**config.mk**
```make
export PLATFORM = asap7
export DESIGN_NAME = maxnet_mem_loader
export DESIGN_NICKNAME = d
export VERILOG_FILES = /design/src/rtl/maxnet_mem_loader_pkg.sv /design/src/rtl/maxnet_mem_loader_reg.sv /design/src/rtl/maxnet_mem_loader.sv
export SDC_FILE = /design/constraint.sdc
export NUM_CORES = 1
export LEC_CHECK = 0
export BUFFER_PORTS_ARGS = -buffer_cell BUFx2_ASAP7_75t_R
export CELL_PAD_IN_SITES_DETAIL_PLACEMENT = 0
export CELL_PAD_IN_SITES_GLOBAL_PLACEMENT = 2
export CORE_ASPECT_RATIO = 1.25
export CORE_MARGIN = 1.5
export CORE_UTILIZATION = 36
export CORNER = WC
export DETAILED_ROUTE_END_ITERATION = 8
export PLACE_DENSITY = 0.82
export SLEW_MARGIN = 10
export SYNTH_ARGS = -nofsm -noshare
export SYNTH_HDL_FRONTEND = slang
export SYNTH_SLANG_ARGS = --single-unit
```
**constraint.sdc**
```tcl
# times in ps, capacitances in fF
create_clock -name clk -period 520 [get_ports clk]
set_input_delay 78 -clock clk [delete_from_list [all_inputs] [get_ports clk]]
set_output_delay 78 -clock clk [all_outputs]
set_load 1 [all_outputs]
```
**src/rtl/maxnet_mem_loader_pkg.sv**
```systemverilog
// maxnet_mem_loader_pkg: shared sizes and loader state encodings for the Maxnet operand memory
package maxnet_mem_loader_pkg;
  localparam int DATA_W = 5;
  localparam int N = 4;
  localparam int TOTAL_WORDS = N + N * N;
  localparam logic [1:0] IDLE = 2'd0;
  localparam logic [1:0] LOAD_X = 2'd1;
  localparam logic [1:0] LOAD_W = 2'd2;
  localparam logic [1:0] DONE = 2'd3;
endpackage

```
**src/rtl/maxnet_mem_loader_reg.sv**
```systemverilog
// maxnet_mem_loader_reg: parameterised storage register with load enable
module maxnet_mem_loader_reg #(
  parameter int W = 5
) (
  input  logic         clk,
  input  logic         rst,
  input  logic         ld,
  input  logic [W-1:0] d,
  output logic [W-1:0] q
);
  always_ff @(posedge clk)
    if (!rst) q <= '0;
    else if (ld) q <= d;
endmodule

```
**src/rtl/maxnet_mem_loader.sv**
```systemverilog
// maxnet_mem_loader: streams X then W words into registers and flags a resident operand set
module maxnet_mem_loader #(
  parameter int DATA_W = maxnet_mem_loader_pkg::DATA_W,
  parameter int N = maxnet_mem_loader_pkg::N
) (
  input  logic                  clk,
  input  logic                  rst,
  input  logic                  start,
  input  logic                  in_valid,
  input  logic [DATA_W-1:0]     in_data,
  output logic                  in_ready,
  output logic [N*DATA_W-1:0]   x_flat,
  output logic [N*N*DATA_W-1:0] w_flat,
  output logic                  mem_valid,
  output logic                  load_done,
  output logic [4:0]            word_cnt
);
  import maxnet_mem_loader_pkg::*;
  localparam int TOTAL = N + N * N;
  logic [1:0] state;
  logic [TOTAL*DATA_W-1:0] mem;
  logic xfer;
  assign in_ready = state == LOAD_X || state == LOAD_W;
  assign mem_valid = state == DONE;
  // start wins over a word presented in the same cycle
  assign xfer = in_valid && in_ready && !start;
  assign x_flat = mem[N*DATA_W-1:0];
  assign w_flat = mem[TOTAL*DATA_W-1:N*DATA_W];
  always_ff @(posedge clk)
    if (!rst) begin
      state <= IDLE;
      word_cnt <= '0;
      load_done <= 1'b0;
    end else begin
      load_done <= xfer && word_cnt == 5'(TOTAL - 1);
      if (start) begin
        state <= LOAD_X;
        word_cnt <= '0;
      end else if (xfer) begin
        word_cnt <= word_cnt + 5'd1;
        if (word_cnt == 5'(N - 1)) state <= LOAD_W;
        if (word_cnt == 5'(TOTAL - 1)) state <= DONE;
      end
    end
  for (genvar k = 0; k < TOTAL; k++) begin : g_word
    maxnet_mem_loader_reg #(.W(DATA_W)) u_reg (
      .clk(clk),
      .rst(rst),
      .ld(xfer && word_cnt == 5'(k)),
      .d(in_data),
      .q(mem[k*DATA_W +: DATA_W])
    );
  end
endmodule

```
# After elaboration in Yosys (flattened, before gate mapping)

Index checks and enable logic that the tools add are counted.

Bits in registers: 108
Output and inout bits: 108

Add/sub/neg operators: 1
Eq/ne operators: 22
Multiplexer cells: 4
Bitwise logic cells: 1
Reduce and logical (&&, ||, !) cells: 31

Operators by type and width:

| cell                  | number |
|---|---|
| $eq A5 B4 Y1 const B  | 8 |
| $logic_and A1 B1 Y1   | 22 |
| $eq A5 B3 Y1 const B  | 4 |
| $eq A5 B5 Y1 const B  | 4 |
| $eq A5 B2 Y1 const B  | 2 |
| $add A5 B1 Y5 const B | 1 |
| $eq A5 B1 Y1 const B  | 1 |
| $logic_not A5 Y1      | 1 |
| $eq A2 B2 Y1 const B  | 2 |
| $mux W2               | 2 |
| $reduce_and A2 Y1     | 2 |
| $reduce_bool A2 Y1    | 2 |
| $reduce_bool A3 Y1    | 1 |
| $eq A2 B1 Y1 const B  | 1 |
| $mux W1               | 2 |
| $reduce_or A2 Y1      | 1 |
| $logic_not A1 Y1      | 1 |
| $logic_or A1 B1 Y1    | 1 |
| $not A1 Y1            | 1 |

# Depth between registers and ports, before layout

Gate-level depths: netlist of run 1.

Word-level depth: 6
Mapped depth: 7
Depth with buffers taken out: 5

# Cells and area by module

From an unflattened synthesis of run 1, not the netlist that was laid out.

Cell total of the unflattened synthesis: 593
Area total of the unflattened synthesis: 80.773 sq um

By module, submodules not included:

| module                | times used | cells an instance | area each (sq um) | seq. area each (sq um) |
|---|---|---|---|---|
| maxnet_mem_loader_reg | 20         | 26                | 3.616             | 1.458 |
| maxnet_mem_loader     | 1          | 73                | 8.456             | 2.333 |

# Worst setup path before layout of run 1

Ideal clock, no wire load.

Kind: register -> register
Start point: reg state[1]
End point: reg g_word[17].u_reg.q[0]
Library setup time: 7.9 ps
Data arrival time: 419.9 ps
Required time: 512.1 ps
Setup slack: 92.2 ps
Cell stages (with the launch flop): 7
Buffers on the path: 2
Period minus slack after synthesis: 427.8 ps
Cells stage by stage: DFFHQNx1 -> XNOR2x1 -> OR5x2 -> BUFx6f -> OR3x1 -> OA211x2 -> BUFx6f

Word-level cells in the longest chain between the ends: 5
Elaborated cells on any way between the ends: 6

RTL lines:

| item                                         | line                        | text |
|---|---|---|
| from (decl)                                  | maxnet_mem_loader.sv:20     | `logic [1:0] state;` |
| from (signal assigned)                       | maxnet_mem_loader.sv:31     | `state <= IDLE;` |
| from (signal assigned)                       | maxnet_mem_loader.sv:37     | `state <= LOAD_X;` |
| from (signal assigned)                       | maxnet_mem_loader.sv:41     | `if (word_cnt == 5'(N - 1)) state <= LOAD_W;` |
| $eq A2 B1 Y1 or $eq A2 B2 Y1 (tied branches) | maxnet_mem_loader.sv:23     | `assign in_ready = state == LOAD_X \|\| state == LOAD_W;` |
| $logic_or A1 B1 Y1 *                         | maxnet_mem_loader.sv:23     |  |
| $logic_and A1 B1 Y1 * (2 in a row)           | maxnet_mem_loader.sv:26     | `assign xfer = in_valid && in_ready && !start;` |
| $logic_and A1 B1 Y1 *                        | maxnet_mem_loader.sv:49     | `.ld(xfer && word_cnt == 5'(k)),` |
| to (signal assigned)                         | maxnet_mem_loader_reg.sv:12 | `if (!rst) q <= '0;` |
| to (signal assigned)                         | maxnet_mem_loader_reg.sv:13 | `else if (ld) q <= d;` |
| to (decl)                                    | maxnet_mem_loader_reg.sv:9  | `output logic [W-1:0] q` |

Every way passes the cells marked *; elsewhere a longest branch is shown, timed or not.
A chain may end at the register's enable or synchronous reset.

# Worst setup path in the final report of run 1

Start point: reg state[1]
End point: reg g_word[12].u_reg.q[3]

Word-level cells in the longest chain between the ends: 5
Elaborated cells on any way between the ends: 6

RTL lines:

| item                                         | line |
|---|---|
| $eq A2 B1 Y1 or $eq A2 B2 Y1 (tied branches) | maxnet_mem_loader.sv:23 |
| $logic_or A1 B1 Y1 *                         | maxnet_mem_loader.sv:23 |
| $logic_and A1 B1 Y1 * (2 in a row)           | maxnet_mem_loader.sv:26 |
| $logic_and A1 B1 Y1 *                        | maxnet_mem_loader.sv:49 |
| to (signal assigned)                         | maxnet_mem_loader_reg.sv:12 |
| to (signal assigned)                         | maxnet_mem_loader_reg.sv:13 |
| to (decl)                                    | maxnet_mem_loader_reg.sv:9 |

Marks and branches as above.

==> impl.org, run 1 <==
** Setup path
- Endpoint class of the critical path :: flip-flop
- The setup check on the worst reg-to-reg path leaves a slack of 45 ps.
- The startpoint identified for the worst register-to-register timing path is state[1].
- CP Data Arrival Time :: roughly 560 ps
- Highest net fanout along the worst path :: 11
- STA classifies the critical path startpoint as a flip-flop.
- The critical path starts at state[1].
- Worst path required time :: 608 ps
- Crit path capture :: g_word[12].u_reg.q[3]
- Worst R2R Path Depth :: 5
- Worst reg2reg endpoint :: g_word[12].u_reg.q[3]
- The critical path is of the reg -> reg type.

** Clock tree
- The clock drives 108 sinks.
- Clock-pin slew was measured on the worst setup and hold paths at 53 ps.
- Quantity of hold-fixing buffers added after cts :: 0
- Skew-Pair Late Insertion Delay :: 101 ps
- Clock tree root driver cell :: BUFx4_ASAP7_75t_R
- After clock tree synthesis, the setup repair step added 0 buffers.
- CTS H-Tree Depth :: 3
- The number of clock buffers added by TritonCTS is 9.
- The number of gates resized after CTS was 0.
- In this run the deepest clock path goes through 2 buffers.
- Clock tree from TritonCTS :: built

** Synth
- Ranking of synthesized cells by area :: DFFHQNx1_ASAP7_75t_R, AOI221x1_ASAP7_75t_R, OA211x2_ASAP7_75t_R
- For this run, the leading register cell type out of synthesis is DFFHQNx1_ASAP7_75t_R.
- Syn nets :: 541
- In this run, distinct cell masters in the synthesized netlist total 28.
- In this run, synthesis produced a sequential element count of around 110.
- Dividing the synthesized area by the synthesized cell count gives 0.137 um^2.
- Area leader, netlist :: DFFHQNx1_ASAP7_75t_R
- Yosys synthesis warning count :: 1
- In the post-synthesis netlist, the cell with the most instances is DFFHQNx1_ASAP7_75t_R.
- Of all flip-flops after synthesis, the portion carrying an async set or reset was 0%.
- Synthesized instance count :: 532
- Of the synthesized area, sequential elements account for 43.3%.
- Most numerous cell types in the synthesized netlist :: DFFHQNx1_ASAP7_75t_R, INVx1_ASAP7_75t_R, OA211x2_ASAP7_75t_R
- Post-synthesis instance area :: 72.8 um^2
- The top cell type by area accounts for 43.3% of the synthesized area.

** Drt
- Via density :: 6.75
- First-pass iteration count of the detailed router :: 4
- M3 routed wirelength :: 766 um
- Remaining antenna violation count after routing :: 0
- M2 Wirelength :: 656 um
- Detailed routing placed a total of 189 um of wire on M4.
- In the routed design, unresolved DRC markers number 0.
- DRC marker count from the first detailed-route iteration :: a little over 80
- Mean routed wirelength per cell :: 2.35 um
- The final layout contains routed wiring with a total length of ~1.7 mm.
- Total number of vias :: 4741

** Timing
- For the final database, setup skew stands at 9.26 ps.
- Final hold viol count :: 0
- Final setup TNS :: 0 ps
- Dividing the final minimum period by the clock period gives between 90% and 100%.
- Setup repair after global routing left no endpoint under its margin.
- The max-slew violation count came to 0.
- At the pin with the least slew margin, the transition time is roughly 270 ps.
- F_max :: 2110 MHz
- Worst hold slack :: a little over 50 ps
- The worst path in the final design needs a cycle of 475 ps, including I/O delays and setup.
- Relative slew margins :: 15.7%
- Setup-violating endpoint count in the final report :: 0

** Floorplanning
- Die W :: 15.7 um
- The core region is 199 um^2.
- Row generation in the floorplan step produced 58 rows.
- Die Height :: 18.9 um
- The floorplan step defined a die boundary enclosing 297 um^2.
- Number of ports placed on the die boundary :: 117
- Effective utilization at floorplan :: 36.6%

** Global route
- Entering global routing, the biggest net connects 52 pins.
- Total global routing track utilization :: 6.72%
- The via count of the first global-routing pass is between 4000 and 5000.
- After global routing the overflow that remains totals 0.
- The first global-routing pass estimated 2.52 mm of wire.

** Power and ir drop
- The design draws 0.339 mW.
- Combinational power share :: 4.1%
- Reported net switching power :: just over 0.08 mW
- Sequential Power Share :: a little under three fifths
- The analysis attributes to cell leakage a power of 1060 nW.
- Power spread over the standard cell area amounts to ~4300 nW/um^2.
- Peak supply drop :: 1.42 mV
- Internal power :: around 0.26 mW
- Of the total power, the share spent switching nets is 24.1%.
- Clock share of power :: 38.8%

** Cells and area
- Final antenna diode count :: 0
- Area added between synthesis and finish :: 9.50%
- For this run, the post-layout net count is 590.
- Share of cells above drive strength 1 :: 36.5%
- Cell Count, Final, Fillers Out :: 702

** Placement
- Cell total after placement :: about 690
- Buffers placed on the I/O ports in this run total 116.
- Gpl congestion :: 0.545
- Detailed-placement wirelength estimate :: 1.22 mm

** Run status
- The flow ran to the end, and the final reports show no timing, DRC or antenna violations.

** Job
- Max-cap violations in this run came to 0.

** Min path
- Hold Path Class :: in -> reg
-- through the flow --
| stage | utilization (%) | instance area [um^2] | worst slack [ps] |
|---|---|---|---|
| finish | 40.1 | 79.7 | 45.5 |
| global route | 40.1 | 79.7 | 27.0 |
| CTS | 40.1 | 79.7 | 48.0 |
| detailed placement | 38.8 | 77.1 | 58.5 |
| global placement | 38.8 | 77.1 | 70.9 |
| floorplan | - | 72.8 | 92.2 |
-- cell type report --
| type | instances | area, um^2 |
|---|---|---|
| clock buffer | 11 | 1.79 |
| clock inverter | 5 | 0.758 |
| fill | 1010 | 119 |
| inverter | 111 | 4.96 |
| multi-input combinational | 227 | 28.2 |
| sequential | 108 | 31.5 |
| tap | 116 | 3.38 |
| timing repair buffer | 124 | 9.05 |
-- how the worst min path moves through the flow --
stage	from	end	slack, ps	cells after the start
2_1_floorplan	g_word[5].u_reg.q[0]	g_word[5].u_reg.q[0]	81	1
3_3_place_gp	g_word[3].u_reg.q[3]	g_word[3].u_reg.q[3]	84	1
3_5_place_dp	g_word[15].u_reg.q[1]	g_word[15].u_reg.q[1]	85	1
4_1_cts	start	state[0]	48	4
5_1_grt	start	state[0]	48	4
6_report	start	state[0]	52	4
-- per-layer routing --
metal	track usage [%]	share of wire (%)
M2	15.3	40
M3	12.8	46
M4	3.18	11
M5	1.75	2.4
M6	0	0
M7	0	0
-- worst max-delay path: stages (launching register included) --
cell and delay, ps:
DFFHQNx1_ASAP7_75t_R 112, XNOR2x1_ASAP7_75t_R 55, INVx2_ASAP7_75t_R 27, AND5x1_ASAP7_75t_R 133
BUFx2_ASAP7_75t_R 90, AOI221x1_ASAP7_75t_R 39
-- power by group through the flow --
stage | Combinational (mW) | Sequential, mW | Clock (mW)
floorplan | 0.0111 | 0.202 | 0
CTS | 0.0140 | 0.193 | 0.132
global route | 0.0146 | 0.194 | 0.139
global placement | 0.0138 | 0.202 | 0
detailed placement | 0.0139 | 0.202 | 0
finish | 0.0139 | 0.193 | 0.131
-- logic make-up after synthesis --
family | share of synthesized area [%]
XOR/XNOR | 0.681
flip-flops | 43.3
buffers and inverters | 17.9
AND/OR/NAND/NOR | 13.6
AO/OA/AOI/OAI | 24.5
-- layout by cell type (no fill, tap or decap), types with 2 or more instances in the layout --
cell type / n
AND2x2_ASAP7_75t_R: 8
AND4x1_ASAP7_75t_R: 6
AND5x1_ASAP7_75t_R: 2
AO21x1_ASAP7_75t_R: 13
AOI21x1_ASAP7_75t_R: 3
AOI221x1_ASAP7_75t_R: 50
BUFx2_ASAP7_75t_R: 123
BUFx24_ASAP7_75t_R: 2
BUFx4_ASAP7_75t_R: 9
DFFHQNx1_ASAP7_75t_R: 108
INVx1_ASAP7_75t_R: 105
INVx2_ASAP7_75t_R: 5
INVx5_ASAP7_75t_R: 2
INVx6_ASAP7_75t_R: 2
NAND2x1_ASAP7_75t_R: 13
NAND2x2_ASAP7_75t_R: 2
NOR2x1_ASAP7_75t_R: 23
OA211x2_ASAP7_75t_R: 51
OR3x1_ASAP7_75t_R: 25
OR4x1_ASAP7_75t_R: 21
XNOR2x2_ASAP7_75t_R: 2
-- registers in the layout, summed over array words and instances, names as in the netlist --
register and flops:
state 2, g_word.u_reg.q 100, word_cnt 5, load_done 1
Power figures use the tool's default switching activity.
==> inputs of run 2 (changes only) <==
- ABC_AREA: unset -> 1
- CORE_UTILIZATION: 36 -> 38
- PLACE_DENSITY: 0.82 -> 0.84
==> run 2 against run 1 <==
Utilization grew 3.3 points. Sequential cell count stayed put. Die area is 12% higher. Non-clock buffer count grew 10. Sequential power is essentially flat. Maximum frequency is 1.7% lower. Worst setup slack got worse by 8.1 ps. Clock-buffer cell count up 2. Total power down 2.4%. Critical endpoint is now g_word[6].u_reg.q[0]. Highest routed layer unchanged.
==> impl.org, run 2 <==
** Job
- # Max-Cap Violations :: 0

** Timing
- Setup repair after global routing left no endpoint under its margin.
- For this run, the top clock speed supported by timing is 2070 MHz.
- Final setup TNS :: 0 ps
- Setup violations remaining at the end of the flow were counted as 0.
- Setup slack closes at 37.4 ps.
- Clock skew on the completed layout was measured at 6.30 ps.
- Worst-margin pin slew :: approximately 250 ps
- The max-slew violation count came to 0.
- Relative slew margins :: ~23%
- In the finished design, the share of the clock period the worst path needs comes to between 90 and 100%.
- The worst path needs 483 ps of the cycle, external delays included.
- The final number of hold-violating endpoints is 0.

** Clock tree
- Quantity of hold-fixing buffers added after cts :: 0
- The clock passes through at most 2 buffers.
- Clock net sink count :: 108
- Skew-Pair Late Insertion Delay :: between 90 and 100 ps
- Clock tree root driver cell :: BUFx4_ASAP7_75t_R
- Clock tree from TritonCTS :: built
- Post-cts resize count :: 0
- Clock tree synthesis inserted a total of 9 buffers.
- Clock input transition at the sequential cells of the worst setup and hold paths :: 44 ps
- Buffers added to address setup during post-CTS repair amount to 0.
- In this run the number of H-tree levels came out at 3.

** Power and ir drop
- Combinational power share :: 6.0%
- Sequential Power Share :: 58.3%
- In this run the power density over the cells is ~3300 nW/um^2.
- Leakage power figure :: 1180 nW
- Net switching is 24.0% of the power.
- Reported net switching power :: 0.0794 mW
- Clock share of power :: 35.6%
- Internal power :: approximately 0.25 mW
- IR analysis of the VDD net gives a maximum drop of roughly 1.3 mV.

** Drt
- Via density :: 6.66
- Once detail routing completed, the nets flagged for antenna violations numbered 0.
- After detailed routing, the average wire length per cell comes to 2.27 um.
- After detailed routing, the number of remaining DRC violations is 0.
- Across all layers, the routed design uses around 5800 vias.
- Post-Route WL :: 1.97 mm
- The first routing iteration left 77 violations.
- Before antenna repair, the detailed router went through 4 iterations.

** Synth
- Unique cell type count in the Yosys netlist :: 22
- Ranking of synthesized cells by area :: DFFHQNx1_ASAP7_75t_R, NAND3x1_ASAP7_75t_R, AOI21x1_ASAP7_75t_R
- Yosys synthesis warning count :: 1
- Most used flip-flop cell after synthesis :: DFFHQNx1_ASAP7_75t_R
- Of the post-synthesis cell area, the dominant cell type holds 35.6%.
- The cell count after synthesis came out at 650.
- Area leader, netlist :: DFFHQNx1_ASAP7_75t_R
- Post-synthesis instance area :: 88.3 um^2
- In the synthesized netlist the async set-or-reset flop fraction comes to 0%.
- Ranked by instance count, the synthesized netlist is headed by INVx1_ASAP7_75t_R, DFFHQNx1_ASAP7_75t_R, AOI21x1_ASAP7_75t_R.
- Yosys instantiated no cell more often than INVx1_ASAP7_75t_R.
- In this run the mean area of a mapped cell was approximately 0.14 um^2.
- Syn nets :: 659
- Counting flops and latches in the post-synthesis netlist gives 108.
- After synthesis, flip-flops and latches occupy 35.6% of the total area.

** Global route
- For this run, global-route usage on M4 was measured as 2.34%.
- Entering global routing, the biggest net connects 34 pins.
- Fraction of M2 tracks used by global routing :: ~15%
- Global routing used 7.21% of the available tracks.
- Busiest layer in global routing :: M3
- Global routing usage on M3 :: 15.2%
- Global-route wire length before repair :: 3.05 mm
- Vias in the first global route :: 5538
- GRT overflow :: 0

** Setup path
- Category of the critical setup timing path :: reg -> reg
- The worst setup path is captured at a flip-flop.
- Startpoint Class :: flip-flop
- The worst register-to-register path begins at state[1].
- CP Data Arrival Time :: 558 ps
- In this run the worst path has a maximum fanout of 15.
- Data on the critical path is required at its endpoint by 596 ps.
- The most critical setup path has its startpoint at state[1].

** Cells and area
- After the last flow step, the layout net total stands at 747.
- Most frequent standard cell in the layout excluding fill and tap cells :: BUFx2_ASAP7_75t_R
- g_word.u_reg.q holds more flip-flops than any other register.
- Of the cells placed in the final design, the portion with a size suffix greater than 1 is a little under a quarter.
- The register with the most flip-flops in the layout has 100 of them.
- The library cells used most frequently in the layout, excluding fill and tap cells, are BUFx2_ASAP7_75t_R, INVx1_ASAP7_75t_R, DFFHQNx1_ASAP7_75t_R, AOI21x1_ASAP7_75t_R, NAND3x1_ASAP7_75t_R.
- Final antenna diode count :: 0
- Area added between synthesis and finish :: 11.9%
- The largest registers in the layout are g_word.u_reg.q x100, word_cnt x5, state x2.
- Final core utilization :: 43.4%

** Min path
- The startpoint identified for the worst hold timing path is start.
- Hold Path Class :: in -> reg

** Floorplanning
- For this configuration, the core starts out at a cell density of 38.8%.
- Die W :: between 15 and 20 um
- DIE AREA :: 334 um^2
- The die is 20.0 um tall.
- The floorplan has 62 rows.
- Core region area :: 228 um^2
- For this design the top-level I/O count stands at 117.

** Placement
- Routability-driven placement finished with a final weighted congestion of 0.544.
- Detailed-placement wirelength estimate :: ~1.4 mm
- Port-buffer cells :: 116
- Dpl ws :: ~43 ps

** Run status
- Run status :: finished, final reports clean
## run 2: final cells by class
type | instances | area (um^2)
clock buffer | 13 | 1.84
inverter | 127 | 5.77
sequential | 108 | 31.5
timing repair buffer | 134 | 9.96
tap | 124 | 3.62
fill | 1206 | 129
multi-input combinational | 358 | 46.1
clock inverter | 2 | 0.146
## run 2: worst paths after layout
path                           to  slack (ps)  depth (start not counted)
max          g_word[6].u_reg.q[0]          37                          6
min                      state[0]          13                          3
max reg2reg  g_word[6].u_reg.q[0]          37                          6
min reg2reg              state[1]          90                          1
## run 2: cells by family after synthesis
kind of cell	share of synthesized area (%)
DFF	35.6
xor gates and xnor gates	0.363
AOI/OAI and AO/OA	28.0
buffers and inverters	12.2
and+or+nand+nor	23.8
## run 2: power by group through the flow
stage | sequential, mW | combinational [mW] | clock (mW)
after detailed placement | 0.202 | 0.0201 | 0
after floorplan | 0.201 | 0.0179 | 0
after global placement | 0.202 | 0.0200 | 0
after global routing | 0.193 | 0.0209 | 0.125
after CTS | 0.193 | 0.0201 | 0.120
final | 0.193 | 0.0199 | 0.118
## run 2: layer usage
metal | routed length, um | vias up
M7 | 0 | -
M6 | 0 | 0
M5 | 81 | 0
M4 | 148 | 81
M3 | 996 | 259
M2 | 741 | 3157
M1 | - | 2272
## run 2: through the flow
| step | cells | area [um^2] | power [mW] | hold slack (ps) |
|---|---|---|---|---|
| after floorplan | 650 | 88.3 | 0.219 | 81.9 |
| after global placement | 850 | 96.8 | 0.222 | 88.0 |
| after detailed placement | 850 | 96.8 | 0.222 | 90.4 |
| after CTS | 865 | 98.8 | 0.333 | 0.967 |
| after global routing | 866 | 98.9 | 0.339 | 8.52 |
| final | 866 | 98.9 | 0.331 | 12.9 |
## run 2: worst max-delay path, stage by stage (launching register included)
cell and delay, ps:
DFFHQNx1_ASAP7_75t_R 104, XNOR2x2_ASAP7_75t_R 86, NOR2x2_ASAP7_75t_R 63, BUFx2_ASAP7_75t_R 70, NAND2x2_ASAP7_75t_R 75, OAI21x1_ASAP7_75t_R 34, AOI21x1_ASAP7_75t_R 22
